### src/rtl/dram_cmd_sequencer.sv
// DRAM command sequencer: turns one decoded request at a time into a
// PRE/ACT/READ/WRITE sequence under an open-page policy, tracking the open
// row and ACT age of all 16 banks, and pulses done when the burst completes.
module dram_cmd_sequencer #(
    parameter int T_RCD   = 24,
    parameter int T_RP    = 24,
    parameter int T_RAS   = 52,
    parameter int T_CL    = 24,
    parameter int T_BURST = 4
) (
    input  logic        clk,
    input  logic        rst,
    input  logic        req_valid,
    output logic        req_ready,
    input  logic [1:0]  req_op,
    input  logic [31:0] req_addr,
    output logic        cmd_valid,
    output logic [1:0]  cmd,
    output logic [1:0]  cmd_bg,
    output logic [1:0]  cmd_ba,
    output logic [13:0] cmd_row,
    output logic [10:0] cmd_col,
    output logic        done,
    output logic [1:0]  done_op
);
    localparam logic [1:0] CMD_PRE = 2'd0;
    localparam logic [1:0] CMD_WR  = 2'd1;
    localparam logic [1:0] CMD_RD  = 2'd2;
    localparam logic [1:0] CMD_ACT = 2'd3;

    // Wait-counter reload values. The ISSUE state and the cycle that leaves
    // the WAIT state both count, hence the -2 on the command-to-command gaps.
    localparam logic [7:0] RP_LD   = 8'(T_RP - 2);
    localparam logic [7:0] RCD_LD  = 8'(T_RCD - 2);
    localparam logic [7:0] RW_LD   = 8'(T_CL + T_BURST - 1);
    // Age reads 0 the cycle after ACT and PRE goes out the cycle after the
    // check, so PRE is legal next cycle once age >= T_RAS-2.
    localparam logic [7:0] RAS_THR = 8'(T_RAS - 2);

    typedef enum logic [3:0] {
        S_IDLE, S_DECODE, S_PRE_WAIT_RAS, S_PRE_ISSUE, S_PRE_WAIT,
        S_ACT_ISSUE, S_ACT_WAIT, S_RW_ISSUE, S_RW_WAIT
    } state_t;

    state_t             r_state;
    logic [1:0]         r_op;
    logic [1:0]         r_bg;
    logic [1:0]         r_ba;
    logic [13:0]        r_row;
    logic [10:0]        r_col;
    logic [7:0]         r_wait;
    logic [15:0]        r_open;
    logic [15:0][13:0]  r_open_row;
    logic [15:0][7:0]   r_age;

    logic               r_cmd_valid;
    logic [1:0]         r_cmd;
    logic [1:0]         r_cmd_bg;
    logic [1:0]         r_cmd_ba;
    logic [13:0]        r_cmd_row;
    logic [10:0]        r_cmd_col;
    logic               r_done;
    logic [1:0]         r_done_op;

    logic [3:0]         w_bank;
    logic               w_hit;
    logic               w_ras_ok;
    logic [1:0]         w_rw_cmd;
    logic               w_unused_addr;

    assign w_bank        = {r_bg, r_ba};
    assign w_hit         = r_open[w_bank] && (r_open_row[w_bank] == r_row);
    assign w_ras_ok      = (r_age[w_bank] >= RAS_THR);
    assign w_rw_cmd      = (r_op == 2'd1) ? CMD_WR : CMD_RD;
    assign w_unused_addr = ^req_addr[2:0];

    assign req_ready = (r_state == S_IDLE) && !rst;
    assign cmd_valid = r_cmd_valid;
    assign cmd       = r_cmd;
    assign cmd_bg    = r_cmd_bg;
    assign cmd_ba    = r_cmd_ba;
    assign cmd_row   = r_cmd_row;
    assign cmd_col   = r_cmd_col;
    assign done      = r_done;
    assign done_op   = r_done_op;

    // Bank table: open flag / open row per bank, plus saturating ACT age.
    always_ff @(posedge clk or posedge rst) begin
        if (rst) begin
            r_open     <= '0;
            r_open_row <= '0;
            r_age      <= {16{8'hFF}};
        end else begin
            for (int b = 0; b < 16; b++) begin
                if (r_state == S_ACT_ISSUE && w_bank == b[3:0])
                    r_age[b] <= 8'd0;
                else if (r_age[b] != 8'hFF)
                    r_age[b] <= r_age[b] + 8'd1;
            end
            if (r_state == S_PRE_ISSUE)
                r_open[w_bank] <= 1'b0;
            if (r_state == S_ACT_ISSUE) begin
                r_open[w_bank]     <= 1'b1;
                r_open_row[w_bank] <= r_row;
            end
        end
    end

    // Sequencer FSM; command fields are registered on entry to each ISSUE state.
    always_ff @(posedge clk or posedge rst) begin
        if (rst) begin
            r_state     <= S_IDLE;
            r_op        <= '0;
            r_bg        <= '0;
            r_ba        <= '0;
            r_row       <= '0;
            r_col       <= '0;
            r_wait      <= '0;
            r_cmd_valid <= 1'b0;
            r_cmd       <= '0;
            r_cmd_bg    <= '0;
            r_cmd_ba    <= '0;
            r_cmd_row   <= '0;
            r_cmd_col   <= '0;
            r_done      <= 1'b0;
            r_done_op   <= '0;
        end else begin
            r_cmd_valid <= 1'b0;
            r_done      <= 1'b0;
            case (r_state)
                S_IDLE: if (req_valid) begin
                    r_op    <= req_op;
                    r_bg    <= req_addr[7:6];
                    r_ba    <= req_addr[9:8];
                    r_col   <= {req_addr[17:10], req_addr[5:3]};
                    r_row   <= req_addr[31:18];
                    r_state <= S_DECODE;
                end
                S_DECODE: begin
                    r_cmd_bg <= r_bg;
                    r_cmd_ba <= r_ba;
                    if (w_hit) begin
                        r_cmd_valid <= 1'b1;
                        r_cmd       <= w_rw_cmd;
                        r_cmd_col   <= r_col;
                        r_state     <= S_RW_ISSUE;
                    end else if (!r_open[w_bank]) begin
                        r_cmd_valid <= 1'b1;
                        r_cmd       <= CMD_ACT;
                        r_cmd_row   <= r_row;
                        r_state     <= S_ACT_ISSUE;
                    end else if (w_ras_ok) begin
                        r_cmd_valid <= 1'b1;
                        r_cmd       <= CMD_PRE;
                        r_state     <= S_PRE_ISSUE;
                    end else begin
                        r_state     <= S_PRE_WAIT_RAS;
                    end
                end
                S_PRE_WAIT_RAS: if (w_ras_ok) begin
                    r_cmd_valid <= 1'b1;
                    r_cmd       <= CMD_PRE;
                    r_state     <= S_PRE_ISSUE;
                end
                S_PRE_ISSUE: begin
                    r_wait  <= RP_LD;
                    r_state <= S_PRE_WAIT;
                end
                S_PRE_WAIT: begin
                    if (r_wait == 8'd0) begin
                        r_cmd_valid <= 1'b1;
                        r_cmd       <= CMD_ACT;
                        r_cmd_row   <= r_row;
                        r_state     <= S_ACT_ISSUE;
                    end else begin
                        r_wait <= r_wait - 8'd1;
                    end
                end
                S_ACT_ISSUE: begin
                    r_wait  <= RCD_LD;
                    r_state <= S_ACT_WAIT;
                end
                S_ACT_WAIT: begin
                    if (r_wait == 8'd0) begin
                        r_cmd_valid <= 1'b1;
                        r_cmd       <= w_rw_cmd;
                        r_cmd_col   <= r_col;
                        r_state     <= S_RW_ISSUE;
                    end else begin
                        r_wait <= r_wait - 8'd1;
                    end
                end
                S_RW_ISSUE: begin
                    r_wait  <= RW_LD;
                    r_state <= S_RW_WAIT;
                end
                S_RW_WAIT: begin
                    // done is high during the last RW_WAIT cycle; IDLE follows.
                    if (r_wait == 8'd1) begin
                        r_done    <= 1'b1;
                        r_done_op <= r_op;
                    end
                    if (r_wait == 8'd0)
                        r_state <= S_IDLE;
                    else
                        r_wait <= r_wait - 8'd1;
                end
                default: r_state <= S_IDLE;
            endcase
        end
    end
endmodule

### config.mk
export PLATFORM = ihp-sg13g2
export DESIGN_NAME = dram_cmd_sequencer
export DESIGN_NICKNAME = d
export VERILOG_FILES = /design/src/rtl/dram_cmd_sequencer.sv
export SDC_FILE = /design/constraint.sdc
export NUM_CORES = 1
export LEC_CHECK = 0
export BUFFER_PORTS_ARGS = -buffer_cell sg13g2_buf_2
export CAP_MARGIN = 25
export CORE_MARGIN = 22
export CORE_UTILIZATION = 42
export DETAILED_ROUTE_END_ITERATION = 6
export GPL_ROUTABILITY_DRIVEN = 0
export HOLD_SLACK_MARGIN = 0.15
export REMOVE_ABC_BUFFERS = 1
export SYNTH_ARGS = -nofsm -noshare
export SYNTH_HDL_FRONTEND = slang
export SYNTH_SLANG_ARGS = --single-unit
### constraint.sdc
create_clock -name clk -period 8.6 [get_ports clk]
set_input_delay 0.43 -clock clk [delete_from_list [all_inputs] [get_ports clk]]
set_output_delay 0.43 -clock clk [all_outputs]
set_load 0.02 [all_outputs]
; ---- Word-level counts from Yosys, hierarchy flattened
; Index checks and enable logic that the tools add are counted.
[classes]
n_bitwise = 3
n_mux = 77
eq_ne = 51
add_sub_neg = 17
reduce_logical = 53
magnitude_cmp = 3
[op_table]
columns = cell, count
row1 = $mux 8, 34
row2 = $bwmux 224, 1
row3 = $add 8x1->8 const B, 16
row4 = $ne 8x8->1 const B, 16
row5 = $mux 14, 5
row6 = $bmux 14 s4, 1
row7 = $demux 14 s4, 1
row8 = $eq 4x4->1 const B, 9
row9 = $pmux 4 s9, 1
row10 = $reduce_bool 2->1, 18
row11 = $bmux 8 s4, 1
row12 = $eq 4x3->1 const B, 8
row13 = $mux 16, 2
row14 = $pmux 14 s2, 1
row15 = $pmux 8 s3, 1
row16 = $mux 11, 2
row17 = $pmux 11 s2, 1
row18 = $mux 4, 5
row19 = $logic_and 1x1->1, 19
row20 = $ne 2x2->1 const B, 9
row21 = $and 16x16->16, 1
row22 = $eq 4x2->1 const B, 4
row23 = $not 16->16, 1
row24 = $or 16x16->16, 1
row25 = other kinds (26), 46
[word_totals]
input_bits = 37
output_inout_bits = 36
register_bits = 446
word_cells = 252

; ---- Depth between registers and ports, before layout
; Gate-level depths: netlist (run 1).
[logic_depth]
ltp_word = 9
ltp_mapped = 14
depth_no_buf = 8

; ---- Worst setup path after synthesis (run 1)
; OpenSTA, ideal clock, no wires.
[synth_path]
kind = flip-flop to flip-flop
startpoint = register r_ba[0]
endpoint = register r_cmd_col[0] (netlist: cmd_col[0])
path_buffers = 4
required_ns = 8.478
path_slack_ns = 6.818
arrival_time_ns = 1.660
path_stages_with_launch = 13
setup_ns = 0.122
period_less_slack_ns = 1.782
path_cell_list = dfrbpq_1 -> buf_16 -> buf_16 -> mux2_1 -> mux4_1 -> xor2_1 -> a221oi_1 -> nand4_1 -> nor3_2 -> a21o_2 -> buf_8 -> buf_16 -> mux2_1
[synth_via]
elab_chain_len = 6
elab_cells_between_ends = 8
cone_classes = eq/ne (2) / mux (4) / reduce/logical (2)
[synth_lines]
columns = item, line_no
row1 = start: declaration, 48  ; logic [1:0] r_ba;
row2 = start signal: assignment, 134  ; r_ba <= req_addr[9:8];
row3 = $bmux 14 s4, 72  ; assign w_hit = r_open[w_bank] && (r_open_row[w_bank] == r_row);
row4 = $mux 14 (not written as such), 72
row5 = $eq 14x14->1, 72
row6 = $logic_and 1x1->1 *, 72
row7 = $ne 2x2->1 (no line) *, --
row8 = $reduce_and 3->1 (no line) *, --
row9 = end signal: assignment, 145  ; r_cmd_col <= r_col;
row10 = end signal: assignment, 187  ; r_cmd_col <= r_col;
row11 = end: declaration, 61  ; logic [10:0] r_cmd_col;
; Mark *: on every way between the ends. The rest lies on a longest branch, timed or not. The select of a mux whose other input is x is not followed.
; A chain may end at the register's enable or synchronous reset.

; ---- Worst setup path in the final report (run 1)
[layout_path]
startpoint = register r_ba[0]
endpoint = register r_cmd_col[4] (netlist: cmd_col[4])
; The elaborated chain is that of the path after synthesis.

==> results.toml, run 1 <==
[placement]
port_buffers = 69
place_worst_setup_slack_ps = 5080
dp_hpwl_um = 52700

[critical_path]
end_kind = "flop"
critPathKind = "flop to flop"
max_stage_delay_ps = 360
cpMaxStageDelayCell = "buf_1"
crit_chain = "buf_1, buf_1, buf_1, buf_1, mux4_1, mux2_1, nand2b_1, a21o_1, a22oi_1, and4_1, a21o_2, buf_1, mux2_1"
ff2ff_setup_slack_ps = 5130
reg2regPathDepth = 13
critPathMaxFanout = 8
rr_startpoint = "r_ba[0]"
required_ps = 8760
path_buf_inv = 5
reg2reg_to = "cmd_col[4]"
cp-start-kind = "flop"
path_common_cell = "buf_1"
critical_path_arrival_ps = 3630
cp_top_family = "buffers and inverters"

[detailed_routing]
routed_wirelength_um = 71100
wl_per_cell_um = 35.3
drt_drc_violations_left = 0
first_iter_violations = 708
drt-vias-per-instance = 7.04
drt-pass1-iter-count = 4
via_count = 14193
postRouteAntennaNets = 0

[sta]
fin_crit_ps = 3470
hold_viol = 0
drv_slew = 0
slew_headroom_pct = 60.9
fin_ws_ps = 5130
post-route-period-util_pct = 40.4
max_freq_ghz = 0.288
skew_ps = 8.09
drv_fanout = 0
worst_slew_pin_slew_ps = 981
rsz0062_at_grt = "false"
finalSetupViolCount = 0
tns_ps = 0

[die]
fp.dieW_um = 350
ios = 73
fp.dieH_um = 350
die_area_mm2 = 0.122
initial_utilization_pct = 42.5
core_area_mm2 = 0.0923
rows = 80
taps = 0

[clocking]
cts_tree = "done"
cts_buffers = 65
clockBufferDepth = 3
cts_setup_buffers = 0
clk_latency_ps = 290
postCtsHoldBufs = 0
path_clk_slew_ps = 20
cts_resized = 0
cts_htree_levels = 3
clock_sinks = 446
root_buffer = "buf_16"

[logic_synthesis]
syn-cell-area_mm2 = 0.0392
ys.warnings.count = 1
ys_seq_elements = 446
synth_ff_type = "dfrbpq_1"
syn_inst = 1869
synth_area_per_cell_um2 = 21.0
yosysSeqAreaShare_pct = 55.7
synth_cell_types = 36

[global_route]
grt_pass1_vias = 15105
antenna_found_initial = 0
grt-ovfl-total = 0
track_usage_pct = 7.51
grt_max_degree = 9
grt_pass1_wl_um = 109000

[min_path]
min_path_type = "flop to flop"
hold_depth = 2
hold_path_end = "cmd_bg[1]"
worstHoldStart = "cmd_bg[1]"

[finish]
area_growth_pct = 7.53
drive_gt1_share_pct = 7.30
fillers = 5170
n_antenna_cell = 0
nets = 2053

[job]
drv_cap = 0

[outcome]
status = "complete, no violations"

[power]
leakage_nw = 3420
p_per_area_mw_per_mm2 = 193
peakVddDrop_v = 0.00402
[report_power, final]
| part | switching [mW] | total, mW | internal (mW) |
|---|---|---|---|
| logic | 1.02 | 2.10 | 1.08 |
| clock network | 0.586 | 1.69 | 1.10 |
| registers | 0.384 | 4.36 | 3.98 |
[state kept, by name, indices dropped and copies added, names as in the netlist, 4 cells and up]
signal and cells:
r_state 4, r_open 16, r_col 11, r_open_row 224, r_row 14, r_age 128
r_wait 8, cmd_col 11, cmd_row 14
[layer usage]
metal	vias up	track usage (%)	part of all wire, %	routed length, µm
Metal2	6796	18.5	53	38000
Metal5	-	0	0.0014	1
Metal3	214	12.1	45	31900
Metal1	7181	-	-	-
Metal4	2	0.0624	1.7	1240
[tightest hold or removal path, stage by stage, from the launching register on]
cell,delay (ps)
dfrbpq_1,170
nand2_1,40
o21ai_1,40
[per-stage QoR]
| step | util, % | power, mW | instances | cell area, µm² | hold WS [ps] |
|---|---|---|---|---|---|
| after floorplan | - | 6.05 | 1668 | 37000 | 262 |
| after global placement | 42.5 | 6.40 | 1949 | 39200 | 271 |
| after detailed placement | 42.5 | 6.47 | 1949 | 39200 | 276 |
| after CTS | 45.7 | 8.17 | 2015 | 42200 | 283 |
| after global routing | 45.7 | 8.49 | 2015 | 42200 | 275 |
| final | 45.7 | 8.15 | 2015 | 42200 | 280 |
[logic make-up (layout without fill, tap and decap cells)]
logic type	count (synthesis)	after routing	synth area share, %
and+or+nand+nor	541	541	11.8
DFF	446	446	55.7
AOI/OAI and AO/OA	260	260	6.31
xor gates and xnor gates	32	32	1.18
muxes	337	337	18.8
buffers and inverters	253	399	6.27
[how the worst max path moves through the flow]
stage | startpoint | to | slack [ps] | depth (start not counted)
6_report | r_ba[0] | cmd_col[4] | 5130 | 13
5_1_grt | r_ba[0] | cmd_col[4] | 4890 | 13
4_1_cts | r_ba[0] | cmd_col[4] | 5050 | 13
3_5_place_dp | r_ba[0] | cmd_col[1] | 5080 | 13
3_3_place_gp | r_ba[0] | cmd_col[4] | 5090 | 13
2_1_floorplan | rst | cmd[0] | 470 | 1
[cells in the final DEF, fill, tap and decap left out, types with 9 or more instances in the layout]
cell type / instances
dfrbpq_1: 446
mux2_1: 275
buf_1: 212
nand2_1: 193
o21ai_1: 166
buf_2: 69
nand3_1: 68
buf_16: 65
nor2_1: 63
mux4_1: 62
a21oi_1: 60
inv_1: 50
nand2b_1: 44
nor3_1: 44
or2_1: 31
nor2b_1: 28
xnor2_1: 23
and2_1: 15
nor4_1: 14
a22oi_1: 14
a21o_1: 11
xor2_1: 9
or3_1: 9
[synthesized netlist by cell type, types with 3 or more instances]
cell / number / share of area (%)
buf_1: 114 / 2.1
and2_1: 15 / 0.35
nand4_1: 8 / 0.22
dfrbpq_1: 446 / 56
and4_1: 4 / 0.15
a22oi_1: 14 / 0.39
buf_8: 16 / 0.96
buf_4: 19 / 0.70
mux4_1: 62 / 6.0
nor4_1: 14 / 0.39
o21ai_1: 166 / 3.8
or3_1: 9 / 0.29
buf_2: 46 / 1.1
nand3b_1: 7 / 0.23
nand2b_1: 44 / 1.0
nand3_1: 68 / 1.6
nand2_2: 3 / 0.083
or2_1: 31 / 0.72
nor2_1: 63 / 1.2
nand2_1: 193 / 3.6
nor2b_1: 28 / 0.65
nor3_1: 44 / 1.0
a221oi_1: 8 / 0.30
a21o_1: 11 / 0.36
xnor2_1: 23 / 0.85
nor2_2: 4 / 0.11
a21oi_1: 60 / 1.4
xor2_1: 9 / 0.33
mux2_1: 275 / 13
inv_1: 50 / 0.69
buf_16: 6 / 0.69
[cell type report]
type	count	area, µm²	area share, %
multi-input combinational	1170	14900	35.3
timing repair buffer	281	2160	5.13
inverter	52	287	0.680
sequential	446	21800	51.8
clock inverter	1	7.26	0.0172
clock buffer	65	2950	6.99
(Power assumes the default switching activity.)
==> inputs of run 2 (changes only) <==
==> constraint.sdc (replaced) <==
create_clock -name clk -period 2.8 [get_ports clk]
set_input_delay 0.14 -clock clk [delete_from_list [all_inputs] [get_ports clk]]
set_output_delay 0.14 -clock clk [all_outputs]
set_load 0.02 [all_outputs]
==> results.toml, run 2 (synthesized netlist as in run 1, its figures left out) <==
[outcome]
status = "complete, no violations"

[sta]
slew_headroom_pct = 75.5
fin_crit_ps = 2590
worst_slew_pin_slew_ps = 614
rsz0062_at_grt = "false"
tns_ps = 0
hold_viol = 0
max_freq_ghz = 0.386
skew_ps = 8.15
drv_slew = 0
fin_ws_ps = 208
drv_fanout = 0
post-route-period-util_pct = 92.6
finalSetupViolCount = 0

[clocking]
cts_resized = 0
clockBufferDepth = 3
root_buffer = "buf_16"
clock_sinks = 446
cts_htree_levels = 3
clk_latency_ps = 290
path_clk_slew_ps = 30
cts_tree = "done"
cts_buffers = 65

[die]
fp.dieH_um = 350
die_area_mm2 = 0.122
fp.dieW_um = 350
ios = 73
rows = 80
initial_utilization_pct = 42.5
core_area_mm2 = 0.0923
taps = 0

[critical_path]
path_common_cell = "buf_1"
endpoint = "cmd_col[0]"
cpMaxStageDelayCell = "dfrbpq_1"
critical_path_arrival_ps = 2760
cp-start-kind = "flop"
critPathKind = "flop to flop"
required_ps = 2970
cp-startpoint = "r_ba[0]"
reg2reg_to = "cmd_col[0]"
end_kind = "flop"
ff2ff_setup_slack_ps = 210
crit_chain = "buf_8, buf_2, buf_1, mux4_1, a22oi_1, and2_1, a221oi_1, nand4_1, buf_1, nor3_2, a21o_2, buf_4, mux2_1"
critPathMaxFanout = 8
rr_startpoint = "r_ba[0]"
reg2regPathDepth = 13
max_stage_delay_ps = 330

[finish]
final_core_util_pct = 46.7
largest_reg_flops = 224
nets = 2109
top_regs = "r_open_row (224), r_age (128), r_open (16)"
largest_register = "r_open_row"
area_growth_pct = 9.87
final_cell_mix = "dfrbpq_1 (446), mux2_1 (275), buf_1 (198)"
final_common_cell = "dfrbpq_1"
n_antenna_cell = 0
drive_gt1_share_pct = 8.98

[power]
leakage_nw = 3380
p_per_area_mw_per_mm2 = 587
peakVddDrop_v = 0.0106
p_total_mw = 25.3

[global_route]
antenna_found_initial = 1
grt_max_degree = 9
track_usage_pct = 7.92
grt_pass1_vias = 15348
grt-ovfl-total = 0
grt_pass1_wl_um = 114000

[detailed_routing]
drt-vias-per-instance = 7.01
first_iter_violations = 635
drt-pass1-iter-count = 5
postRouteAntennaNets = 0
wl_per_cell_um = 35.8
routed_wirelength_um = 74200
via_count = 14523
drt_drc_violations_left = 0

[min_path]
min_path_type = "input pin to flop"

[placement]
place_worst_setup_slack_ps = 241
port_buffers = 69
dp_hpwl_um = 54600

[job]
drv_cap = 0
## run 2: cell count changes in the layout (fill, tap and decap cells not counted)
| cell | previous run | this run |
|---|---|---|
| buf_1 | 212 | 198 |
| buf_8 | 0 | 8 |
| buf_2 | 69 | 92 |
| dlygate4sd3_1 | 0 | 31 |
| buf_4 | 0 | 8 |
## run 2: per-stage QoR
stage | instance area (µm²) | instances | hold WS [ps]
6_report | 43100 | 2071 | 223
5_1_grt | 43100 | 2071 | 174
4_1_cts | 43100 | 2071 | 172
3_5_place_dp | 39600 | 1974 | 276
3_3_place_gp | 39600 | 1974 | 272
2_1_floorplan | 37000 | 1668 | 262
## run 2: cell type report
| class | count | area (µm²) |
|---|---|---|
| Inverter | 52 | 287 |
| Clock buffer | 65 | 2950 |
| Fill cell | 5097 | 49200 |
| Clock inverter | 1 | 7.26 |
| Sequential cell | 446 | 21800 |
| Timing Repair Buffer | 337 | 3080 |
| Multi-Input combinational cell | 1170 | 14900 |
## run 2: per-layer routing
layer   GRT usage, %  share of wire (%)  wire (µm)  vias to the layer above
Metal1             -                  -          -                     7287
Metal2          19.5                 53      39400                     6982
Metal3          12.7                 45      33200                      254
Metal4        0.0763                2.1       1580                        0
Metal5             0                  0          0                        -
## run 2: worst max-delay path, delay by kind of cell, from the launching register on
| family | cells | cell delay (ps) |
|---|---|---|
| AND/OR/NAND/NOR | 3 | 600 |
| AO/OA/AOI/OAI | 3 | 440 |
| buffers and inverters | 5 | 780 |
| flip-flops | 1 | 330 |
| multiplexers | 2 | 290 |
## run 2: how the worst min path moves through the flow
| stage | start | endpoint | slack (ps) | cells past startpoint |
|---|---|---|---|---|
| floorplan | r_open_row[128] | r_open_row[128] | 260 | 2 |
| global placement | r_open_row[30] | r_open_row[30] | 270 | 2 |
| detailed placement | r_open_row[112] | r_open_row[112] | 280 | 2 |
| CTS | req_valid | r_state[0] | 170 | 5 |
| global route | req_valid | r_state[0] | 170 | 5 |
| finish | req_valid | r_state[0] | 220 | 5 |
## run 2: repair_timing
item | 4_1_cts | 5_1_grt
setup buffers | 0 | 0
endpoints found under the hold margin | 31 | 0
hold buffers | 31 | 0
## run 2: report_power, final
part | internal [mW] | total, mW | switching, mW
Combinational | 3.46 | 6.67 | 3.20
Sequential | 12.2 | 13.4 | 1.21
Clock | 3.37 | 5.20 | 1.82
==> inputs of run 3 (changes only) <==
--- a/config.mk
+++ b/config.mk
@@ -5,13 +5,16 @@
 export SDC_FILE = /design/constraint.sdc
 export NUM_CORES = 1
 export LEC_CHECK = 0
-export BUFFER_PORTS_ARGS = -buffer_cell sg13g2_buf_2
+export BUFFER_PORTS_ARGS = -buffer_cell sg13g2_buf_1
 export CAP_MARGIN = 25
+export CELL_PAD_IN_SITES_DETAIL_PLACEMENT = 1
+export CELL_PAD_IN_SITES_GLOBAL_PLACEMENT = 1
 export CORE_MARGIN = 22
 export CORE_UTILIZATION = 42
 export DETAILED_ROUTE_END_ITERATION = 6
 export GPL_ROUTABILITY_DRIVEN = 0
 export HOLD_SLACK_MARGIN = 0.15
+export PLACE_DENSITY_LB_ADDON = 0.1
 export REMOVE_ABC_BUFFERS = 1
 export SYNTH_ARGS = -nofsm -noshare
 export SYNTH_HDL_FRONTEND = slang
==> results.toml, run 3 (synthesized netlist as in run 1, its figures left out) <==
[finish]
final_cells = 2077
drive_gt1_share_pct = 5.49
nets = 2115
final_common_cell = "dfrbpq_1"
top_regs = "r_open_row (224), r_age (128), r_open (16)"
area_growth_pct = 9.46
n_antenna_cell = 0
largest_reg_flops = 224
final_cell_mix = "dfrbpq_1 (446), buf_1 (276), mux2_1 (275)"
largest_register = "r_open_row"
fin_area_mm2 = 0.0429

[clocking]
cts_tree = "done"
clockBufferDepth = 3
cts_htree_levels = 3
clock_sinks = 446
cts_setup_buffers = 0
clk_latency_ps = 300
root_buffer = "buf_16"
cts_buffers = 65
path_clk_slew_ps = 30

[detailed_routing]
drt_drc_violations_left = 0
routed_wirelength_um = 79500
postRouteAntennaNets = 0
drt-pass1-iter-count = 4
via_count = 14308
wl_per_cell_um = 38.3
first_iter_violations = 570
drt-vias-per-instance = 6.89

[global_route]
antenna_found_initial = 0
track_usage_pct = 8.46
grt_pass1_wl_um = 120000
grt_pass1_vias = 15949
grt_max_degree = 9
grt-ovfl-total = 0

[critical_path]
reg2regPathDepth = 12
critPathKind = "flop to flop"
cp-start-kind = "flop"
critical_path_arrival_ps = 2660
required_ps = 2970
critPathMaxFanout = 8
end_kind = "flop"

[sta]
slew_headroom_pct = 70.5
fin_ws_ps = 313
max_freq_ghz = 0.402
hold_viol = 0
post-route-period-util_pct = 88.8
drv_fanout = 0
skew_ps = 9.20
drv_slew = 0
fin_crit_ps = 2490
rsz0062_at_grt = "false"
finalSetupViolCount = 0
worst_slew_pin_slew_ps = 739
tns_ps = 0
hold_ws_ps = 237

[outcome]
status = "complete, no violations"

[die]
initial_utilization_pct = 42.5
fp.dieH_um = 350
die_area_mm2 = 0.122
ios = 73
taps = 0
core_area_mm2 = 0.0923
rows = 80
fp.dieW_um = 350

[placement]
place_worst_setup_slack_ps = 319
dpl.cell_count = 1980
place_area_mm2 = 0.0394
dp_hpwl_um = 59400
port_buffers = 69

[power]
power_frac_comb_pct = 26.0
leakage_nw = 3230
p_sw_share_pct = 24.9
p_switching_mw = 6.29
peakVddDrop_v = 0.0145
clkPwrFrac_pct = 20.8
p_per_area_mw_per_mm2 = 589
seqPwrFrac_pct = 53.2
p_int_mw = 19.0

[min_path]
hold_depth = 5
min_path_type = "input pin to flop"

[job]
drv_cap = 0
==> run 3: repair_timing <==
item                      CTS  global route
resized for setup           0             0
hold buffers               31             0
hold endpoints to repair   31             0
==> run 3: metrics by stage <==
stage	util (%)	power [mW]
detailed placement	42.7	20.1
CTS	46.5	25.4
global placement	42.7	19.9
finish	46.5	25.3
floorplan	-	18.6
global route	46.5	26.4
==> run 3: layer usage <==
layer / GRT usage, % / routed length, µm
Metal4: 0 / 466
Metal3: 14.3 / 37100
Metal2: 20.2 / 41900
Metal5: 0 / 5
==> run 3: cell type report <==
| class | instances | area [µm²] |
|---|---|---|
| Fill cell | 5678 | 49400 |
| Sequential cell | 446 | 21800 |
| Clock inverter | 1 | 7.26 |
| Inverter | 52 | 287 |
| Timing Repair Buffer | 343 | 2920 |
| Multi-Input combinational cell | 1170 | 14900 |
| Clock buffer | 65 | 2950 |
==> run 3: critical path, stage by stage, from the launching register on <==
cell and delay (ps):
dfrbpq_1 320, buf_2 250, buf_8 140, buf_1 180, mux4_1 140, a22oi_1 80
and2_1 190, a221oi_1 160, nand4_1 230, nor3_2 140, a21o_2 180, buf_2 170
mux2_1 180
==> run 3: path summary, 6_finish.rpt <==
kind / start / to / slack, ps
setup / recovery: r_ba[0] / cmd_col[10] / 310
hold / removal: req_valid / r_state[0] / 240
setup reg to reg: r_ba[0] / cmd_col[10] / 310
hold reg to reg: r_open_row[198] / r_open_row[198] / 280
max in group asynchronous: rst / r_age[6] / 1610
min in group asynchronous: rst / r_state[1] / 290
==> run 3: power groups by stage <==
stage | Clock, mW | Sequential [mW] | Combinational, mW
detailed placement | 0 | 13.5 | 6.57
floorplan | 0 | 13.8 | 4.76
CTS | 5.31 | 13.5 | 6.64
global placement | 0 | 13.4 | 6.44
finish | 5.25 | 13.4 | 6.58
global route | 5.52 | 13.7 | 7.22
